Note: the PDK is modified. The flow below ran on IHP SG13G2 with a modified .lib file, in which the cells' delays, pin capacitances and power were randomly rescaled. The results are therefore not those of the original IHP SG13G2. The other PDK files (.lef, .gds, wire RC) are unchanged.

===== config.mk =====
export PLATFORM = ihp-sg13g2
export DESIGN_NAME = mux_bist_flat
export DESIGN_NICKNAME = d
export VERILOG_FILES = /design/src/rtl/mux_bist_if.sv /design/src/rtl/mux_bist.sv /design/src/flat_wrapper.sv
export SDC_FILE = /design/constraint.sdc
export NUM_CORES = 1
export LEC_CHECK = 0
export BUFFER_PORTS_ARGS = -buffer_cell sg13g2_buf_2
export CAP_MARGIN = 30
export CORE_MARGIN = 30
export CORE_UTILIZATION = 35
export CTS_CLUSTER_DIAMETER = 100
export DETAILED_ROUTE_END_ITERATION = 10
export LIB_FILES = /design/modified/sg13g2_stdcell_typ_1p20V_25C.lib
export SYNTH_ARGS = -nofsm -noshare
export SYNTH_HDL_FRONTEND = slang
export SYNTH_SLANG_ARGS = --single-unit
export TNS_END_PERCENT = 20

===== constraint.sdc =====
create_clock -name clk -period 1 [get_ports clk]
set_input_delay 0.2 -clock clk [delete_from_list [all_inputs] [get_ports clk]]
set_output_delay 0.2 -clock clk [all_outputs]
set_load 0.005 [all_outputs]

===== src/rtl/mux_bist_if.sv =====
// Signal bundle between the mux BIST engine and its environment:
// run control (start/abort), the mux stimulus/response pair, and result reporting.
interface mux_bist_if #(
    parameter int W = 1
);
    localparam int VW = 2 * W + 1;   // vector index width
    localparam int CW = 2 * W + 2;   // result counter width

    logic          start;
    logic          abort;
    logic [W-1:0]  dut_a;
    logic [W-1:0]  dut_b;
    logic          dut_c;
    logic [W-1:0]  dut_z;
    logic          busy;
    logic          done;
    logic [CW-1:0] pass_cnt;
    logic [CW-1:0] fail_cnt;
    logic [VW-1:0] first_fail;

    // BIST engine side
    modport master (
        input  start, abort, dut_z,
        output dut_a, dut_b, dut_c, busy, done, pass_cnt, fail_cnt, first_fail
    );

    // Environment side: requester plus the mux under test
    modport slave (
        output start, abort, dut_z,
        input  dut_a, dut_b, dut_c, busy, done, pass_cnt, fail_cnt, first_fail
    );
endinterface


===== src/rtl/mux_bist.sv =====
// Built-in self-test engine for a W-bit 2:1 mux (z = c ? b : a).
// Walks every {a, b, c} combination, holds each for SETTLE cycles, checks the
// response for one cycle and accumulates pass/fail counts plus the first failing index.
module mux_bist #(
    parameter int W      = 1,
    parameter int SETTLE = 2
) (
    input  logic      clk,
    input  logic      reset,
    mux_bist_if.master bus
);
    localparam int VW = 2 * W + 1;
    localparam int CW = 2 * W + 2;
    localparam int SW = (SETTLE > 1) ? $clog2(SETTLE) : 1;

    localparam logic [SW-1:0] SETTLE_LOAD = SW'(SETTLE - 1);
    localparam logic [SW-1:0] SETTLE_ONE  = SW'(1);
    localparam logic [CW-1:0] CNT_ONE     = CW'(1);
    localparam logic [VW-1:0] VEC_ONE     = VW'(1);

    typedef enum logic [1:0] {IDLE, APPLY, CHECK, DONE} state_t;

    state_t        state,    state_nxt;
    logic [VW-1:0] v,        v_nxt;
    logic [SW-1:0] settle,   settle_nxt;
    logic          busy_q,   busy_nxt;
    logic          done_q,   done_nxt;
    logic [W-1:0]  a_q,      a_nxt;
    logic [W-1:0]  b_q,      b_nxt;
    logic          c_q,      c_nxt;
    logic [CW-1:0] pass_q,   pass_nxt;
    logic [CW-1:0] fail_q,   fail_nxt;
    logic [VW-1:0] ffail_q,  ffail_nxt;

    logic [W-1:0]  expected;
    logic          match;

    // The stimulus registers already hold the current vector, so the golden
    // value comes straight from them.
    assign expected = c_q ? b_q : a_q;
    assign match    = (bus.dut_z == expected);

    // Next-state and next-output logic for the walk over all vectors.
    always_comb begin
        // NOTE: every target gets a hold/default value first so no path leaves it unassigned (no latches).
        state_nxt  = state;
        v_nxt      = v;
        settle_nxt = settle;
        busy_nxt   = busy_q;
        done_nxt   = done_q;
        pass_nxt   = pass_q;
        fail_nxt   = fail_q;
        ffail_nxt  = ffail_q;

        case (state)
            IDLE, DONE: begin
                // abort beats start; alone it changes nothing outside a run
                if (bus.start && !bus.abort) begin
                    state_nxt  = APPLY;
                    v_nxt      = '0;
                    settle_nxt = SETTLE_LOAD;
                    busy_nxt   = 1'b1;
                    done_nxt   = 1'b0;
                    pass_nxt   = '0;
                    fail_nxt   = '0;
                    ffail_nxt  = '0;
                end
            end
            APPLY: begin
                if (bus.abort) begin
                    state_nxt = IDLE;
                    v_nxt     = '0;
                    busy_nxt  = 1'b0;
                    done_nxt  = 1'b0;
                end else if (settle == '0) begin
                    state_nxt = CHECK;
                end else begin
                    settle_nxt = settle - SETTLE_ONE;
                end
            end
            CHECK: begin
                // an abort here discards this vector's result
                if (bus.abort) begin
                    state_nxt = IDLE;
                    v_nxt     = '0;
                    busy_nxt  = 1'b0;
                    done_nxt  = 1'b0;
                end else begin
                    if (match) begin
                        pass_nxt = pass_q + CNT_ONE;
                    end else begin
                        fail_nxt = fail_q + CNT_ONE;
                        if (fail_q == '0) begin
                            ffail_nxt = v;
                        end
                    end
                    if (&v) begin
                        state_nxt = DONE;
                        busy_nxt  = 1'b0;
                        done_nxt  = 1'b1;
                    end else begin
                        state_nxt  = APPLY;
                        v_nxt      = v + VEC_ONE;
                        settle_nxt = SETTLE_LOAD;
                    end
                end
            end
            default: begin
                state_nxt = IDLE;
            end
        endcase

        // Stimulus follows the vector index during a run and parks at zero otherwise.
        {a_nxt, b_nxt, c_nxt} = busy_nxt ? v_nxt : '0;
    end

    // State and output registers with synchronous reset.
    always_ff @(posedge clk) begin
        // NOTE: sequential state uses non-blocking assignments so every register samples pre-edge values.
        if (reset) begin
            state   <= IDLE;
            v       <= '0;
            settle  <= '0;
            busy_q  <= 1'b0;
            done_q  <= 1'b0;
            a_q     <= '0;
            b_q     <= '0;
            c_q     <= 1'b0;
            pass_q  <= '0;
            fail_q  <= '0;
            ffail_q <= '0;
        end else begin
            state   <= state_nxt;
            v       <= v_nxt;
            settle  <= settle_nxt;
            busy_q  <= busy_nxt;
            done_q  <= done_nxt;
            a_q     <= a_nxt;
            b_q     <= b_nxt;
            c_q     <= c_nxt;
            pass_q  <= pass_nxt;
            fail_q  <= fail_nxt;
            ffail_q <= ffail_nxt;
        end
    end

    assign bus.dut_a      = a_q;
    assign bus.dut_b      = b_q;
    assign bus.dut_c      = c_q;
    assign bus.busy       = busy_q;
    assign bus.done       = done_q;
    assign bus.pass_cnt   = pass_q;
    assign bus.fail_cnt   = fail_q;
    assign bus.first_fail = ffail_q;
endmodule


===== src/flat_wrapper.sv =====
// flat-port wrapper written by rule: the top's interface ports become plain ports
module mux_bist_flat 
#(
    parameter int W      = 1,
    parameter int SETTLE = 2
)
  (clk, reset, bus_start, bus_abort, bus_dut_z, bus_dut_a, bus_dut_b, bus_dut_c, bus_busy, bus_done, bus_pass_cnt, bus_fail_cnt, bus_first_fail);
  mux_bist_if #(.W(W)) bus_i ();
  input  logic clk;
  input  logic reset;
  input wire logic [$bits(bus_i.start)-1:0] bus_start;
  input wire logic [$bits(bus_i.abort)-1:0] bus_abort;
  input wire logic [$bits(bus_i.dut_z)-1:0] bus_dut_z;
  output wire logic [$bits(bus_i.dut_a)-1:0] bus_dut_a;
  output wire logic [$bits(bus_i.dut_b)-1:0] bus_dut_b;
  output wire logic [$bits(bus_i.dut_c)-1:0] bus_dut_c;
  output wire logic [$bits(bus_i.busy)-1:0] bus_busy;
  output wire logic [$bits(bus_i.done)-1:0] bus_done;
  output wire logic [$bits(bus_i.pass_cnt)-1:0] bus_pass_cnt;
  output wire logic [$bits(bus_i.fail_cnt)-1:0] bus_fail_cnt;
  output wire logic [$bits(bus_i.first_fail)-1:0] bus_first_fail;
  assign bus_i.start = bus_start;
  assign bus_i.abort = bus_abort;
  assign bus_i.dut_z = bus_dut_z;
  assign bus_dut_a = bus_i.dut_a;
  assign bus_dut_b = bus_i.dut_b;
  assign bus_dut_c = bus_i.dut_c;
  assign bus_busy = bus_i.busy;
  assign bus_done = bus_i.done;
  assign bus_pass_cnt = bus_i.pass_cnt;
  assign bus_fail_cnt = bus_i.fail_cnt;
  assign bus_first_fail = bus_i.first_fail;
  mux_bist #(.W(W), .SETTLE(SETTLE)) u_core (.clk(clk), .reset(reset), .bus(bus_i));
endmodule

===== ihp-sg13g2_excerpts/config.mk =====
# Some lines of ihp-sg13g2/config.mk
# A value set with ?= is a default, which the design's own settings replace.
export DONT_USE_CELLS += \
sg13g2_lgcp_1 \
sg13g2_sighold \
sg13g2_slgcp_1 \
sg13g2_dfrbp_2
export IO_PLACER_V ?= Metal2
export IO_PLACER_H ?= Metal3
export CORE_MARGIN ?= 17.5
export PLACE_DENSITY ?= 0.65
export MIN_ROUTING_LAYER    ?= Metal2
export MAX_ROUTING_LAYER    ?= Metal5

===== ihp-sg13g2_excerpts/tech.lef =====
# Some lines of ihp-sg13g2/lef/sg13g2_tech.lef
LAYER Metal1
  TYPE ROUTING ;
  DIRECTION HORIZONTAL ;
  PITCH 0.42 ;
  WIDTH 0.16 ;
END Metal1
LAYER Metal2
  TYPE ROUTING ;
  DIRECTION VERTICAL ;
  PITCH 0.48 ;
  WIDTH 0.20 ;
END Metal2
LAYER Metal3
  TYPE ROUTING ;
  DIRECTION HORIZONTAL ;
  PITCH 0.42 ;
  WIDTH 0.20 ;
END Metal3
LAYER Metal4
  TYPE ROUTING ;
  DIRECTION VERTICAL ;
  PITCH 0.48 ;
  WIDTH 0.20 ;
END Metal4
LAYER Metal5
  TYPE ROUTING ;
  DIRECTION HORIZONTAL ;
  PITCH 0.42 ;
  WIDTH 0.20 ;
END Metal5
# Some lines of ihp-sg13g2/lef/sg13g2_stdcell.lef
SITE CoreSite
  CLASS CORE ;
  SIZE 0.48 BY 3.78 ;
END CoreSite

===== ihp-sg13g2_excerpts/setRC.tcl =====
# Some lines of ihp-sg13g2/setRC.tcl
# kohm/um and pF/um, for estimates until the routed wires are extracted.
set_layer_rc -layer Metal2 -resistance 2.53519E-03 -capacitance 1.69121E-04
set_layer_rc -layer Metal3 -resistance 1.54329E-03 -capacitance 1.82832E-04
set_layer_rc -layer Metal4 -resistance 6.31424E-04 -capacitance 1.66454E-04
set_layer_rc -layer Metal5 -resistance 6.84051E-04 -capacitance 8.57431E-05
set_wire_rc -signal -resistance 2.07259E-03 -capacitance 1.73072E-04
set_wire_rc -clock -resistance 2.48603E-03 -capacitance 1.44812E-04

===== ihp-sg13g2_excerpts/modified/cells.lib =====
/* modified .lib: these are not the original PDK's values */
/* An excerpt, not the whole library; the values are the modified ones that the flow read. Cells:
   for some kinds of gate, the type with the most total area after synthesis of run 1. It also
   covers part of the worst setup path after synthesis of run 1. Delay tables are given for some
   arcs of that path, cut to the rows and columns near its slews and loads. Where several tables fit
   an arc's edges, the slowest sets its delay; tables that set no delay on this path are left out.
   Further tables are examples, with their first few index points only. Everything else is left out.
   */
/* /design/modified/sg13g2_stdcell_typ_1p20V_25C.lib (modified) */
library (sg13g2_stdcell_typ_1p20V_25C) {
  delay_model : table_lookup;
  capacitive_load_unit (1,pf);
  leakage_power_unit : "1pW";
  time_unit : "1ns";
  voltage_unit : "1V";
  nom_voltage : 1.2;
  power_lut_template (POWER_7x7ds1) {
    variable_1 : input_transition_time;
    variable_2 : total_output_net_capacitance;
  }
  lu_table_template (TIMING_DELAY_7x7ds1) {
    variable_1 : input_net_transition;
    variable_2 : total_output_net_capacitance;
  }
  power_lut_template (passive_POWER_7x1ds1) {
    variable_1 : input_transition_time;
  }
  cell (sg13g2_a221oi_1) {
    area : 14.5152;
    cell_leakage_power : 82.0851;
    pin (Y) {
      direction : "output";
      function : "!((A1*A2)+(B1*B2)+C1)";
      timing () {
        related_pin : "A1";
        timing_sense : negative_unate;
        timing_type : combinational;
        when : "(A2 * B1 * !B2 * !C1)";
        cell_rise (TIMING_DELAY_7x7ds1) {
          index_1 ("0.0186, 0.0966");
          index_2 ("0.001, 0.0234, 0.039");
          values ( \
            "0.11213, 0.322718, 0.467167", \
            "0.141894, 0.35469, 0.499499" \
          );
        }
      }
    }
    pin (A1) {
      direction : "input";
      capacitance : 0.00296655;
      rise_capacitance : 0.00294125;
      fall_capacitance : 0.00299185;
    }
    pin (A2) {
      direction : "input";
      capacitance : 0.00300247;
      rise_capacitance : 0.00305076;
      fall_capacitance : 0.00295419;
    }
    pin (B1) {
      direction : "input";
      capacitance : 0.00292453;
      rise_capacitance : 0.00291621;
      fall_capacitance : 0.00293285;
    }
    pin (B2) {
      direction : "input";
      capacitance : 0.00302059;
      rise_capacitance : 0.00308525;
      fall_capacitance : 0.00295594;
    }
    pin (C1) {
      direction : "input";
      capacitance : 0.0028559;
      rise_capacitance : 0.00293337;
      fall_capacitance : 0.00277843;
    }
  }
  cell (sg13g2_a22oi_1) {
    area : 10.8486;
    pin (Y) {
      direction : "output";
      function : "!((A1*A2)+(B1*B2))";
      timing () {
        related_pin : "A2";
        timing_sense : negative_unate;
        timing_type : combinational;
        when : "(A1 * B1)";
        cell_fall (TIMING_DELAY_7x7ds1) {
          index_1 ("0.0186, 0.0966");
          index_2 ("0.001, 0.0234, 0.039");
          values ( \
            "0.0508014, 0.15052, 0.217934", \
            "0.0824997, 0.189718, 0.257555" \
          );
        }
      }
    }
    pin (A1) {
      direction : "input";
      capacitance : 0.00310361;
      rise_capacitance : 0.00308057;
      fall_capacitance : 0.00312665;
    }
    pin (A2) {
      direction : "input";
      capacitance : 0.00309569;
      rise_capacitance : 0.00314706;
      fall_capacitance : 0.00304433;
    }
    pin (B1) {
      direction : "input";
      capacitance : 0.00303787;
      rise_capacitance : 0.00317505;
      fall_capacitance : 0.0029007;
    }
    pin (B2) {
      direction : "input";
      capacitance : 0.00301539;
      rise_capacitance : 0.00307879;
      fall_capacitance : 0.002952;
    }
  }
  cell (sg13g2_and3_1) {
    area : 12.7008;
    cell_leakage_power : 92.3971;
    pin (X) {
      direction : "output";
      function : "(A*B*C)";
      timing () {
        related_pin : "A";
        timing_sense : positive_unate;
        timing_type : combinational;
        cell_rise (TIMING_DELAY_7x7ds1) {
          index_1 ("0.0186, 0.0966");
          index_2 ("0.001, 0.0234, 0.039");
          values ( \
            "0.0728193, 0.134061, 0.169672", \
            "0.098577, 0.160233, 0.196076" \
          );
        }
      }
    }
    pin (A) {
      direction : "input";
      capacitance : 0.00197786;
      rise_capacitance : 0.00197231;
      fall_capacitance : 0.00198341;
    }
    pin (B) {
      direction : "input";
      capacitance : 0.00196124;
      rise_capacitance : 0.00199409;
      fall_capacitance : 0.00192839;
    }
    pin (C) {
      direction : "input";
      capacitance : 0.00196753;
      rise_capacitance : 0.00200976;
      fall_capacitance : 0.00192531;
    }
  }
  cell (sg13g2_buf_2) {
    area : 9.072;
    pin (X) {
      direction : "output";
      function : "A";
      timing () {
        related_pin : "A";
        timing_sense : positive_unate;
        timing_type : combinational;
        cell_fall (TIMING_DELAY_7x7ds1) {
          index_1 ("0.0186, 0.0966");
          index_2 ("0.001, 0.0468, 0.078");
          values ( \
            "0.0604372, 0.121342, 0.156129", \
            "0.0963554, 0.158548, 0.193418" \
          );
        }
      }
    }
    pin (A) {
      direction : "input";
      capacitance : 0.00193825;
      rise_capacitance : 0.00197062;
      fall_capacitance : 0.00190588;
    }
  }
  cell (sg13g2_buf_8) {
    area : 23.5872;
    cell_leakage_power : 574.933;
    pin (X) {
      direction : "output";
      function : "A";
    }
    pin (A) {
      direction : "input";
      capacitance : 0.00633868;
      rise_capacitance : 0.00644455;
      fall_capacitance : 0.00623281;
    }
  }
  cell (sg13g2_dfrbpq_1) {
    area : 48.9888;
    cell_leakage_power : 342.046;
    pin (Q) {
      direction : "output";
      function : "IQ";
      timing () {
        related_pin : "CLK";
        timing_sense : non_unate;
        timing_type : rising_edge;
        cell_rise (TIMING_DELAY_7x7ds1) {
          index_1 ("0.0186, 0.0966, 0.174");
          index_2 ("0.001, 0.0234");
          values ( \
            "0.0953503, 0.135149", \
            "0.118269, 0.158418", \
            "0.133927, 0.174003" \
          );
        }
      }
    }
    pin (CLK) {
      direction : "input";
      capacitance : 0.00202187;
      rise_capacitance : 0.00216763;
      fall_capacitance : 0.00185181;
      internal_power () {
        rise_power (passive_POWER_7x1ds1) {
          index_1 ("0.0186, 0.0966, 0.174");
          values ( \
            "0.0129248, 0.0124728, 0.0125037" \
          );
        }
      }
    }
    pin (D) {
      direction : "input";
      capacitance : 0.00103632;
      rise_capacitance : 0.00102896;
      fall_capacitance : 0.0010437;
    }
    pin (RESET_B) {
      direction : "input";
      capacitance : 0.00371326;
      rise_capacitance : 0.00372051;
      fall_capacitance : 0.00370722;
    }
    ff (IQ,IQN) {
      clear : "RESET_B'";
      clocked_on : "CLK";
      next_state : "D";
    }
  }
  cell (sg13g2_inv_1) {
    area : 5.4432;
    cell_leakage_power : 56.0728;
    pin (Y) {
      direction : "output";
      function : "!(A)";
      timing () {
        related_pin : "A";
        timing_sense : negative_unate;
        timing_type : combinational;
        cell_rise (TIMING_DELAY_7x7ds1) {
          index_1 ("0.0186, 0.0966, 0.174");
          index_2 ("0.001, 0.0234, 0.039");
          values ( \
            "0.0141896, 0.0585789, 0.0884145", \
            "0.027485, 0.0878915, 0.118916", \
            "0.0341269, 0.111111, 0.145754" \
          );
        }
      }
    }
    pin (A) {
      direction : "input";
      capacitance : 0.00186384;
      rise_capacitance : 0.00189748;
      fall_capacitance : 0.00183021;
    }
  }
  cell (sg13g2_mux2_1) {
    area : 18.144;
    cell_leakage_power : 142.877;
    pin (X) {
      direction : "output";
      function : "(!S*A0)+(S*A1)";
      timing () {
        related_pin : "A0";
        timing_sense : positive_unate;
        timing_type : combinational;
        cell_rise (TIMING_DELAY_7x7ds1) {
          index_1 ("0.0186, 0.0966, 0.174");
          index_2 ("0.001, 0.0234, 0.039");
          values ( \
            "0.0676534, 0.128128, 0.16614", \
            "0.0980647, 0.158824, 0.196918", \
            "0.118759, 0.180283, 0.2185" \
          );
        }
      }
    }
    pin (A0) {
      direction : "input";
      capacitance : 0.0020298;
      rise_capacitance : 0.0020608;
      fall_capacitance : 0.0019988;
    }
    pin (A1) {
      direction : "input";
      capacitance : 0.00210577;
      rise_capacitance : 0.00213664;
      fall_capacitance : 0.00207489;
    }
    pin (S) {
      direction : "input";
      capacitance : 0.00368673;
      rise_capacitance : 0.00372051;
      fall_capacitance : 0.00365294;
    }
  }
  cell (sg13g2_nand3_1) {
    area : 9.072;
    cell_leakage_power : 56.6701;
    pin (Y) {
      direction : "output";
      function : "!(A*B*C)";
      timing () {
        related_pin : "A";
        timing_sense : negative_unate;
        timing_type : combinational;
        cell_rise (TIMING_DELAY_7x7ds1) {
          index_1 ("0.0186, 0.0966, 0.174");
          index_2 ("0.001, 0.0234, 0.039");
          values ( \
            "0.0274119, 0.0956443, 0.14191", \
            "0.0527448, 0.141634, 0.189387", \
            "0.0653155, 0.17818, 0.231436" \
          );
        }
      }
      internal_power () {
        related_pin : "C";
        rise_power (POWER_7x7ds1) {
          index_1 ("0.0186, 0.0966");
          index_2 ("0.001, 0.0234, 0.039");
          values ( \
            "0.00221195, 0.00222316, 0.0021859", \
            "0.00201227, 0.00212281, 0.00211736" \
          );
        }
      }
    }
    pin (A) {
      direction : "input";
      capacitance : 0.00221742;
      rise_capacitance : 0.00224512;
      fall_capacitance : 0.00218973;
    }
    pin (B) {
      direction : "input";
      capacitance : 0.00231731;
      rise_capacitance : 0.00239848;
      fall_capacitance : 0.00223613;
    }
    pin (C) {
      direction : "input";
      capacitance : 0.00229396;
      rise_capacitance : 0.00238719;
      fall_capacitance : 0.00220073;
    }
  }
  cell (sg13g2_nor2_1) {
    area : 7.2576;
    cell_leakage_power : 45.6079;
    pin (Y) {
      direction : "output";
      function : "!(A+B)";
    }
    pin (A) {
      direction : "input";
      capacitance : 0.00282783;
      rise_capacitance : 0.00280133;
      fall_capacitance : 0.00285434;
    }
    pin (B) {
      direction : "input";
      capacitance : 0.00271473;
      rise_capacitance : 0.00278328;
      fall_capacitance : 0.00264617;
    }
  }
  cell (sg13g2_nor2b_2) {
    area : 12.7008;
    pin (Y) {
      direction : "output";
      function : "!(A+!B_N)";
      timing () {
        related_pin : "A";
        timing_sense : negative_unate;
        timing_type : combinational;
        cell_rise (TIMING_DELAY_7x7ds1) {
          index_1 ("0.0186, 0.0966");
          index_2 ("0.001, 0.0468");
          values ( \
            "0.0172043, 0.0934741", \
            "0.028731, 0.113256" \
          );
        }
      }
    }
    pin (A) {
      direction : "input";
      capacitance : 0.00527463;
      rise_capacitance : 0.00542002;
      fall_capacitance : 0.00512926;
    }
    pin (B_N) {
      direction : "input";
      capacitance : 0.00249284;
      rise_capacitance : 0.00253427;
      fall_capacitance : 0.00245141;
    }
  }
  cell (sg13g2_o21ai_1) {
    area : 9.072;
    cell_leakage_power : 64.5864;
    pin (Y) {
      direction : "output";
      function : "!((A1+A2)*B1)";
      timing () {
        related_pin : "B1";
        timing_sense : negative_unate;
        timing_type : combinational;
        when : "(!A1 * A2)";
        cell_fall (TIMING_DELAY_7x7ds1) {
          index_1 ("0.0966, 0.174");
          index_2 ("0.001, 0.0234");
          values ( \
            "0.0461868, 0.148415", \
            "0.0561208, 0.178792" \
          );
        }
      }
      internal_power () {
        related_pin : "B1";
        rise_power (POWER_7x7ds1) {
          index_1 ("0.0186, 0.0966, 0.174");
          index_2 ("0.001, 0.0234, 0.039");
          values ( \
            "0.00158805, 0.00206962, 0.00206247", \
            "0.00144423, 0.0018483, 0.00188484", \
            "0.00158327, 0.00171265, 0.00184052" \
          );
        }
      }
    }
    pin (A1) {
      direction : "input";
      capacitance : 0.00259609;
      rise_capacitance : 0.00266742;
      fall_capacitance : 0.00252477;
    }
    pin (A2) {
      direction : "input";
      capacitance : 0.00257226;
      rise_capacitance : 0.00271621;
      fall_capacitance : 0.00242832;
    }
    pin (B1) {
      direction : "input";
      capacitance : 0.00247142;
      rise_capacitance : 0.00254071;
      fall_capacitance : 0.00240212;
    }
  }
  cell (sg13g2_or2_1) {
    area : 9.072;
    cell_leakage_power : 68.937;
    pin (X) {
      direction : "output";
      function : "(A+B)";
      timing () {
        related_pin : "A";
        timing_sense : positive_unate;
        timing_type : combinational;
        cell_rise (TIMING_DELAY_7x7ds1) {
          index_1 ("0.0186, 0.0966, 0.174");
          index_2 ("0.001, 0.0234, 0.039");
          values ( \
            "0.03382, 0.0734046, 0.0994644", \
            "0.0561182, 0.0960168, 0.122108", \
            "0.0704982, 0.110918, 0.136985" \
          );
        }
      }
    }
    pin (A) {
      direction : "input";
      capacitance : 0.00187625;
      rise_capacitance : 0.00186907;
      fall_capacitance : 0.00188342;
    }
    pin (B) {
      direction : "input";
      capacitance : 0.00174581;
      rise_capacitance : 0.00178521;
      fall_capacitance : 0.00170641;
    }
  }
  cell (sg13g2_tiehi) {
    area : 7.2576;
    cell_leakage_power : 40.0656;
    pin (L_HI) {
      direction : "output";
      function : "1";
    }
  }
  cell (sg13g2_xnor2_1) {
    area : 14.5152;
    cell_leakage_power : 107.122;
    pin (Y) {
      direction : "output";
      function : "!(A^B)";
      timing () {
        related_pin : "A";
        timing_sense : non_unate;
        timing_type : combinational;
        cell_rise (TIMING_DELAY_7x7ds1) {
          index_1 ("0.0186, 0.0966, 0.174");
          index_2 ("0.001, 0.0234");
          values ( \
            "0.0467806, 0.160317", \
            "0.0704665, 0.187981", \
            "0.0851806, 0.211876" \
          );
        }
      }
    }
    pin (A) {
      direction : "input";
      capacitance : 0.00545314;
      rise_capacitance : 0.00548533;
      fall_capacitance : 0.00542094;
    }
    pin (B) {
      direction : "input";
      capacitance : 0.00493566;
      rise_capacitance : 0.00495632;
      fall_capacitance : 0.004915;
    }
  }
}

(results with the modified .lib)
# ---- Use of the excerpt's cells after synthesis of run 1
# cell n total_area_um2
set synth_cells_by_type {}
lappend synth_cells_by_type {dfrbpq_1 22 1077.8}
lappend synth_cells_by_type {nand3_1 19 172.4}
lappend synth_cells_by_type {o21ai_1 14 127.0}
lappend synth_cells_by_type {nor2_1 16 116.1}
lappend synth_cells_by_type {a221oi_1 7 101.6}
lappend synth_cells_by_type {inv_1 12 65.3}
lappend synth_cells_by_type {a22oi_1 6 65.1}
lappend synth_cells_by_type {buf_8 2 47.2}
lappend synth_cells_by_type {and3_1 3 38.1}
lappend synth_cells_by_type {buf_2 4 36.3}
lappend synth_cells_by_type {mux2_1 2 36.3}
lappend synth_cells_by_type {or2_1 4 36.3}
lappend synth_cells_by_type {xnor2_1 2 29.0}
lappend synth_cells_by_type {nor2b_2 1 12.7}
lappend synth_cells_by_type {tiehi 1 7.3}
lappend synth_cells_by_type {{other types (13)} 61 575.2}
lappend synth_cells_by_type {total 176 2543.6}

# ---- Slew, load and delay along the worst setup path after synthesis of run 1
# OpenSTA, ideal clock, no wires.
dict set report synth_launch {
  path_kind {input -> register}
  input_arrival_ns 0.2000
}
# cell pins edge_in_out in_slew_ns fanout load_cap_pF cell_delay_ns t_out_ns
set synth_arcs {}
lappend synth_arcs {buf_2 A->X fall->fall 0.0000 6 0.0169 0.0730 0.2730}
lappend synth_arcs {nor2b_2 A->Y fall->rise 0.0379 5 0.0136 0.0416 0.3145}
lappend synth_arcs {a22oi_1 A2->Y rise->fall 0.0426 4 0.0093 0.0982 0.4127}
lappend synth_arcs {buf_2 A->X fall->fall 0.0861 10 0.0266 0.1261 0.5388}
lappend synth_arcs {a221oi_1 A1->Y fall->rise 0.0536 1 0.0025 0.1400 0.6788}
lappend synth_arcs {o21ai_1 B1->Y rise->fall 0.1124 1 0.0010 0.0484 0.7272}
dict set report synth_capture {
  arrival_ns 0.7272
  t_required_ns 0.9253
  slack_ns 0.1980
}

(results with the modified .lib)
==> results of run 1 <==
[routing by layer]
layer,share of wire,global-route usage
Metal5,0,0
Metal4,0.012,0
Metal3,0.42,0.0501
Metal2,0.57,0.0853
[cell usage in the layout, fill, tap and decap left out, drive strengths merged]
cell,count
inv,12
a21oi,5
a221oi,7
a22oi,6
nor2b,8
or4,1
nor4,5
nand2,13
buf,45
mux2,3
xor2,1
tiehi,22
or2,4
and3,3
nor2,16
nand3b,2
xnor2,2
nand4,5
dfrbpq,22
nand3,19
nand2b,6
o21ai,14
nor3,10
[flip-flops by register name (all words and copies together) (netlist names)]
register               flops
u_core.bus.busy            1
u_core.bus.done            1
u_core.bus.dut_a           1
u_core.bus.dut_b           1
u_core.bus.dut_c           1
u_core.bus.fail_cnt        4
u_core.bus.first_fail      3
u_core.bus.pass_cnt        4
u_core.settle              1
u_core.state               2
u_core.v                   3
[worst max-delay path by stage]
| stage | slack [ns] | to | depth (start not counted) | startpoint |
|---|---|---|---|---|
| final | 0.13 | u_core.bus.pass_cnt[2]$_SDFFE_PP0P_ | 4 | u_core.bus.dut_c$_SDFF_PP0_ |
| after floorplan | 0.20 | u_core.bus.first_fail[0]$_SDFFE_PP0P_ | 6 | bus_abort |
| after global placement | 0.1 | u_core.bus.pass_cnt[2]$_SDFFE_PP0P_ | 6 | bus_abort |
| after CTS | 0.13 | u_core.bus.pass_cnt[2]$_SDFFE_PP0P_ | 4 | u_core.bus.dut_c$_SDFF_PP0_ |
| after global routing | 0.06 | u_core.bus.pass_cnt[3]$_SDFFE_PP0P_ | 4 | u_core.bus.dut_c$_SDFF_PP0_ |
| after detailed placement | 0.09 | u_core.bus.fail_cnt[0]$_SDFFE_PP0P_ | 6 | bus_abort |
[cells in the mapped netlist (all sizes together), types with 3 or more instances]
master   n
a21oi    5
a221oi   7
a22oi    6
and3     3
buf     11
dfrbpq  22
inv     12
mux2     3
nand2   13
nand2b   6
nand3   19
nand4    5
nor2    16
nor2b    8
nor3    10
nor4     5
o21ai   14
or2      4
[logic make-up after synthesis]
| family | after synthesis | share of synthesized area |
|---|---|---|
| compound gates | 32 | 0.133 |
| xor+xnor | 3 | 0.0171 |
| buf+inv | 23 | 0.0756 |
| flops | 22 | 0.424 |
| mux | 3 | 0.0221 |
| other cells | 1 | 0.00285 |
| simple gates | 92 | 0.325 |
[cell type report]
type / instances / area share
multi-input cells: 130 / 0.426
flip-flops and latches: 22 / 0.362
repair buffers: 38 / 0.106
tie cells: 22 / 0.0537
clock buffers: 7 / 0.0305
inverters: 12 / 0.0220
[power by group through the flow]
stage | sequential [mW] | clock, mW | combinational [mW]
floorplan | 1.43 | 0 | 0.0743
global placement | 1.43 | 0 | 0.101
detailed placement | 1.43 | 0 | 0.101
CTS | 1.41 | 0.423 | 0.101
global route | 1.41 | 0.450 | 0.115
finish | 1.41 | 0.404 | 0.103
==> results.md, run 1 <==
- Share of cells above drive strength 1: 0.130
- CP Launch Type: register
- Htree depth: 2
- Synth cell types: 28
- Multi-input gate area: approximately 1300 µm²
- R2r setup slk: ~0.13 ns
- Largest cells by area after synthesis: dfrbpq_1 (42%), nand3_1 (6.8%), o21ai_1 (5.0%)
- Total power: about 1.9 mW
- Syn-to-layout area delta: 16.9%
- Wl on Metal2: about 2800 µm
- Critical-path top delay cell: xnor2_1
- Synth Flop Type: dfrbpq_1
- R2r worst-path depth: 4
- First-pass GRT wire length: 8040 µm
- Number of buffers created by CTS: 5
- GRT overflow: 0
- Synth Instances: between 150 and 200
- Placed inst area: a little under 3000 µm²
- Post-synth top area cell: dfrbpq_1
- Pleak: approximately 180 nW
- Vias: 1346
- Well Taps: 0
- Die height: between 100 and 150 µm
- Sw Share: 0.126
- Worst vdd ir: ~0.0036 V
- Routed length on Metal4: about 58 µm
- WHS Endpoint: u_core.bus.done$_SDFFE_PP0P_
- Rows: 22
- Die area: roughly 21000 µm²
- Min-Delay Startpoint: bus_abort
- RSZ-0062 raised after global routing: no
- Fin nets: between 200 and 250
- Slowest stage delay, CP: around 0.25 ns
- Yosys warns: 1
- Final min period: 0.874 ns
- Core ar.: 7070 µm²
- Layout filler cell count: around 470
- Max-fanout violation count: 0
- All-Layer GR Usage: 0.0329
- Wire per inst: 21.3 µm
- HPWL Detailed: ~4000 µm
- CP arrival: between 0.9 and 1 ns
- # hold bufs at CTS: 0
- Internal power: about 1.7 mW
- Hold WS: about 0.21 ns
- Post-synthesis register bit count: 22
- Sw power: around 240 µW
- Synth Cell Area: between 2000 and 3000 µm²
- Max Buffers Root-to-Sink: 2
- Effective utilization at floorplan: 0.360
- Routed WL: about 4900 µm
- PortBufs: 20
- Clock Skew: roughly 0.007 ns
- Synth top area share: 0.424
- Final setup viols: 0
- Worst hold-check path type: in -> reg
- Pre-CTS worst setup slack: around 0.092 ns
- Setup TNS: 0 ns
- Sequential power share: 0.736
- Worst reg2reg endpoint: u_core.bus.pass_cnt[2]$_SDFFE_PP0P_
- Crit path kind: reg -> reg
- Pwr dens: 645 nW/µm²
- Die width: ~150 µm
- Number of global-route vias before repair: between 1000 and 1500
- Hold depth: 2
- FF+latch area: 1080 µm²
- DRC marker count from the first detailed-route iteration: 88
- Worst Path Buf+Inv: 0
- Combinational power share: 0.053
- Design area: approximately 3000 µm²
- CTS tree: built
- Final core occ: 0.421
- Fin cells: about 230
- Tightest Pin Transition: between 0.2 and 0.3 ns
- Outcome: completed
- Largest net degree at the start of global routing: 9
- Reg clk slew, reported paths: approximately 0.040 ns
- CP required: about 1.1 ns
- Worst-path cell chain: mux2_1, xnor2_1, nand4_1, nand3_1
- Worst skew pair latency: approximately 0.18 ns
- Endpoint class of the critical path: register
- Root Driver: buf_4
- Drc violations: 0
- DRT Pass-1 Iters: 4
- Part of the power in the clock network: 0.211
- CP Max Fanout: 8
- Final hold viol count: 0
- Antenna violations before repair: 0
- DR WL Metal3: around 2000 µm
- Post-layout worst setup margin: between 0.1 and 0.15 ns
- ANT nets after route: 0
- Tcrit/Tclk final: 0.874
- R2R Path Start: u_core.bus.dut_c$_SDFF_PP0_
- Fmax: roughly 1100 MHz
- Cells after DPL: ~220
- Sequential area share after synthesis: 0.424
- Mean post-synth cell area: 14.5 µm²
- Final Wtd Congestion: between 0.4 and 0.5
- Rel. slew slack: 0.888
- Via density: 5.83
- CP delay by family, top: XOR/XNOR gates
- Max cap viols: 0
- I/O Pins: 21
- Max-slew violation count: 0
- CTS Sinks: 22
- Setup bufs post-CTS: 0
- Number of diodes: 0
- Post-CTS sizing: 0
Power figures use the tool's default switching activity.
==> run 2: changes to the inputs <==
GPL_TIMING_DRIVEN = 0   (was unset)
(results with the modified .lib)
==> run 2 against run 1 <==
  * Total power increased by 0.43%
  * Via count rose by 1.9%
  * Worst setup slack lost 0.080 ns
  * Flip-flop and latch count unchanged
  * First-iteration DRC count fell by 17%
  * Sequential share of layout area is 0.91 points lower
  * Clock power hardly changed
  * Wire length is 8.0% higher
  * Critical path type unchanged
  * Largest cell class unchanged
  * Cell count increased by 1.3%
  * Highest routed layer unchanged
  * Critical endpoint is now u_core.bus.pass_cnt[3]$_SDFFE_PP0P_
  * Critical path depth is 2 higher
  * Count of clock-buffer cells in the layout is the same
  * Design area grew 2.6%
==> results.md, run 2 (synthesis gave the netlist of run 1 again) <==
- Die height: between 100 and 150 µm
- DRC marker count from the first detailed-route iteration: between 70 and 80
- CP delay by family, top: compound AO/OA/AOI/OAI gates
- Die width: 145 µm
- Wire per inst: roughly 23 µm
- CTS tree: built
- Reg clk slew, reported paths: 0.04 ns
- Rel. slew slack: 0.886
- PortBufs: 18
- First-pass GRT wire length: slightly above 8000 µm
- HPWL Detailed: 4160 µm
- Pleak: approximately 180 nW
- DRT Pass-1 Iters: 4
- Worst hold-check path type: reg -> reg
- Routed WL: between 5000 and 6000 µm
- Max Buffers Root-to-Sink: 2
- Vias: 1372
- Antenna violations before repair: 0
- Placed inst area: 2920 µm²
- Pwr dens: around 630 nW/µm²
- Total power: around 1.9 mW
- Rows: 22
- Drc violations: 0
- Via density: ~5.9
- Core ar.: between 7000 and 8000 µm²
- Final core occ: 0.432
- Max cap viols: 0
- All-Layer GR Usage: 0.0334
- Final min period: approximately 0.95 ns
- Commonest non-fill, non-tap cells in the layout: buf_2 (25), dfrbpq_1 (22), tiehi (22)
- Critical-path top delay cell: buf_1
- Number of diodes: 0
- Final hold viol count: 0
- Outcome: completed
- Max-slew violation count: 0
- Final Wtd Congestion: between 0.4 and 0.5
- Most common cell after layout, fill and taps aside: buf_2
- Well Taps: 0
- ANT nets after route: 0
- Crit path kind: reg -> reg
- Share of cells above drive strength 1: 0.158
- Fin nets: 239
- CP arrival: about 1.1 ns
- Number of global-route vias before repair: roughly 1300
- Fmax: 1050 MHz
- Max-fanout violation count: 0
- CP Launch Type: register
- Number of buffers created by CTS: 5
- CP Max Fanout: 8
- Clock Skew: 0.00337 ns
- CP required: 1.10 ns
- Endpoint class of the critical path: register
- Syn-to-layout area delta: 19.9%
- GRT overflow: 0
- I/O Pins: 21
- Worst skew pair latency: approximately 0.18 ns
- Hold WS: 0.204 ns
- Effective utilization at floorplan: 0.360
- Final setup viols: 0
- Largest net degree at the start of global routing: 9
- Root Driver: buf_4
- Worst vdd ir: 0.00529 V
- Worst Path Buf+Inv: 2
- Worst-path cell chain: nand2b_1, a22oi_1, buf_2, buf_1, a21oi_1, o21ai_1
- Htree depth: 2
- Tightest Pin Transition: ~0.28 ns
- Tcrit/Tclk final: 0.954
- Slowest stage delay, CP: between 0.15 and 0.2 ns
- CTS Sinks: 22
- Die area: around 21000 µm²
- Design area: between 3000 and 4000 µm²
==> run 2: final timing paths <==
path,start,endpoint,slack [ns],depth (start not counted)
worst max-delay path,u_core.state[0]$_SDFFE_PP0P_,u_core.bus.pass_cnt[3]$_SDFFE_PP0P_,0.05,6
worst min-delay path,u_core.bus.busy$_SDFF_PP0_,u_core.bus.dut_a$_SDFF_PP0_,0.20,2
worst max register to register,u_core.state[0]$_SDFFE_PP0P_,u_core.bus.pass_cnt[3]$_SDFFE_PP0P_,0.05,6
worst min register to register,u_core.bus.busy$_SDFF_PP0_,u_core.bus.dut_a$_SDFF_PP0_,0.20,2
==> run 2: final cells by class <==
class | instances | area (µm²)
plain buffers | 11 | 127
clock buffers | 7 | 90.7
fillers | 445 | 4020
inverters | 12 | 65.3
multi-input cells | 130 | 1270
flip-flops and latches | 22 | 1080
tie cells | 22 | 160
repair buffers | 30 | 259
==> run 2: per-stage QoR <==
stage | setup slack, ns | cells | setup TNS [ns]
final | 0.0455 | 234 | 0
after global routing | -0.00122 | 234 | -0.00122
after CTS | 0.0431 | 231 | 0
after detailed placement | -0.123 | 224 | -0.872
after global placement | 0.00880 | 215 | 0
after floorplan | 0.198 | 197 | 0
==> run 2: layer usage <==
layer   global-route usage  vias up  wire length [µm]  share of wire
Metal5                   0        -                 0              0
Metal4                   0        0               163          0.031
Metal3              0.0480       42              2120           0.40
Metal2              0.0906      590              3020           0.57
Metal1                   -      740                 -              -
==> run 2: where the power goes <==
part,internal (mW),switching [mW]
clock,0.233,0.168
combinational,0.0461,0.0698
sequential,1.41,0.00527
==> run 2: what timing repair did <==
action                                  CTS  global route
endpoints found under the setup margin    2             7
setup buffers                             0             3
gates resized for setup                   2             2
cloned                                    0             0
pin swaps                                 0             2
hold buffers                              0             0
==> run 2: worst register-to-register path: stages (launching register included) <==
cell and delay [ns]:
dfrbpq_1 0.12, nand2b_1 0.08, a22oi_1 0.16, buf_2 0.13, buf_1 0.17, a21oi_1 0.09, o21ai_1 0.12
==> run 3: changes to the inputs <==
MAX_ROUTING_LAYER = Metal4   (was unset)
(results with the modified .lib)
==> run 3 against run 2 <==
  * Total power about the same
  * Combinational power about the same
  * Count of clock-buffer cells in the layout stayed put
  * Non-clock buffer count stayed put
  * Global-route usage grew 1.3 points
  * Critical path type unchanged
  * Critical endpoint unchanged
  * Largest cell class unchanged
==> results.md, run 3 (synthesis gave the netlist of run 1 again) <==
- Worst vdd ir: between 0.005 and 0.006 V
- Final Wtd Congestion: roughly 0.61
- Combinational power share: 0.059
- Endpoint class of the critical path: register
- Rel. slew slack: 0.898
- DRC marker count from the first detailed-route iteration: about 70
- Fin nets: roughly 240
- Antenna violations before repair: 0
- Pleak: roughly 180 nW
- Share of cells above drive strength 1: 0.158
- Pwr dens: approximately 630 nW/µm²
- Final min period: 0.937 ns
- All-Layer GR Usage: 0.0463
- CP Max Fanout: 8
- Tcrit/Tclk final: 0.937
- CTS tree: built
- Final core occ: 0.432
- Max-slew violation count: 0
- Well Taps: 0
- Commonest non-fill, non-tap cells in the layout: buf_2 (25), dfrbpq_1 (22), tiehi (22)
- Die width: roughly 150 µm
- Largest net degree at the start of global routing: 9
- Final hold viol count: 0
- # hold bufs at CTS: 0
- Max cap viols: 0
- Outcome: completed
- First-pass GRT wire length: a little over 8000 µm
- Die area: between 20000 and 25000 µm²
- Htree depth: 2
- DRT Pass-1 Iters: 4
- Via density: 5.83
- Part of the power in the clock network: 0.209
- Drc violations: 0
- Vias: 1364
- Routed WL: 5240 µm
- Fin cells: between 200 and 250
- CP required: 1.10 ns
- Reg clk slew, reported paths: roughly 0.04 ns
- GRT overflow: 0
- Wire per inst: 22.4 µm
- Max-fanout violation count: 0
- Clock Skew: between 0.004 and 0.005 ns
- HPWL Detailed: approximately 4200 µm
- Internal power: about 1.7 mW
- ANT nets after route: 0
- Crit path kind: reg -> reg
- Worst skew pair latency: between 0.15 and 0.2 ns
- Critical-path top delay cell: buf_1
- Tightest Pin Transition: between 0.2 and 0.3 ns
- Rows: 22
- Number of buffers created by CTS: 5
- Worst Path Buf+Inv: 2
- PortBufs: 18
- Number of diodes: 0
- CTS Sinks: 22
- Max Buffers Root-to-Sink: 2
- Cells after DPL: 224
- Slowest stage delay, CP: 0.17 ns
- Syn-to-layout area delta: 19.9%
- CP delay by family, top: compound AO/OA/AOI/OAI gates
- Root Driver: buf_4
- Sw power: 244 µW
- Core ar.: slightly above 7000 µm²
- Total power: just under 2 mW
- Fmax: approximately 1100 MHz
- CP Launch Type: register
- Die height: between 100 and 150 µm
- Number of global-route vias before repair: 1299
- Sw Share: 0.127
- Worst-path cell chain: nand2b_1, a22oi_1, buf_2, buf_1, a21oi_1, o21ai_1
- I/O Pins: 21
- Worst hold-check path type: reg -> reg
- Most common cell after layout, fill and taps aside: buf_2
- Sequential power share: 0.731
- Effective utilization at floorplan: 0.360
- Hold WS: about 0.20 ns
- Final setup viols: 0
- CP arrival: 1.03 ns
[run 3: cell counts in the layout (fill, tap and decap cells not counted)]
Identical to the previous run, type by type.
[run 3: power by group through the flow]
| stage | sequential [mW] | combinational [mW] | clock [mW] |
|---|---|---|---|
| floorplan | 1.43 | 0.0743 | 0 |
| global placement | 1.43 | 0.103 | 0 |
| detailed placement | 1.43 | 0.109 | 0 |
| CTS | 1.41 | 0.109 | 0.426 |
| global route | 1.41 | 0.126 | 0.456 |
| finish | 1.41 | 0.114 | 0.404 |
[run 3: repair_timing]
action,in CTS,in global routing
gates cloned,0,0
pin swaps,0,2
setup buffers,0,3
resized for setup,2,2
setup endpoints to repair,2,7
[run 3: worst register-to-register path: stages (launching register included)]
cell      delay (ns)
dfrbpq_1        0.12
nand2b_1        0.08
a22oi_1         0.15
buf_2           0.13
buf_1           0.17
a21oi_1         0.09
o21ai_1         0.12
[run 3: cell type report]
cell class              instances  area, µm²
repair buffers                 30        259
inverters                      12       65.3
multi-input cells             130       1270
tie cells                      22        160
clock buffers                   7       90.7
flip-flops and latches         22       1080
plain buffers                  11        127
fillers                       447       4020
[run 3: layer usage]
layer | routed length [µm] | track usage | up-vias
Metal5 | 0 | - | -
Metal4 | 259 | 0 | 0
Metal3 | 2090 | 0.0477 | 52
Metal2 | 2890 | 0.0910 | 572
Metal1 | - | - | 740
[run 3: worst paths after layout]
kind / start / endpoint / slack, ns / cells past startpoint
setup / recovery: u_core.state[0]$_SDFFE_PP0P_ / u_core.bus.pass_cnt[3]$_SDFFE_PP0P_ / 0.06 / 6
hold / removal: u_core.bus.busy$_SDFF_PP0_ / u_core.bus.dut_a$_SDFF_PP0_ / 0.20 / 2
setup reg to reg: u_core.state[0]$_SDFFE_PP0P_ / u_core.bus.pass_cnt[3]$_SDFFE_PP0P_ / 0.06 / 6
hold reg to reg: u_core.bus.busy$_SDFF_PP0_ / u_core.bus.dut_a$_SDFF_PP0_ / 0.20 / 2
[run 3: stage by stage]
| step | setup WS (ns) | area [µm²] | TNS, ns |
|---|---|---|---|
| after floorplan | 0.198 | 2700 | 0 |
| after global placement | 0.00880 | 2860 | 0 |
| after detailed placement | -0.123 | 2920 | -0.872 |
| after CTS | 0.0431 | 3020 | 0 |
| after global routing | -0.00623 | 3050 | -0.00937 |
| final | 0.0632 | 3050 | 0 |
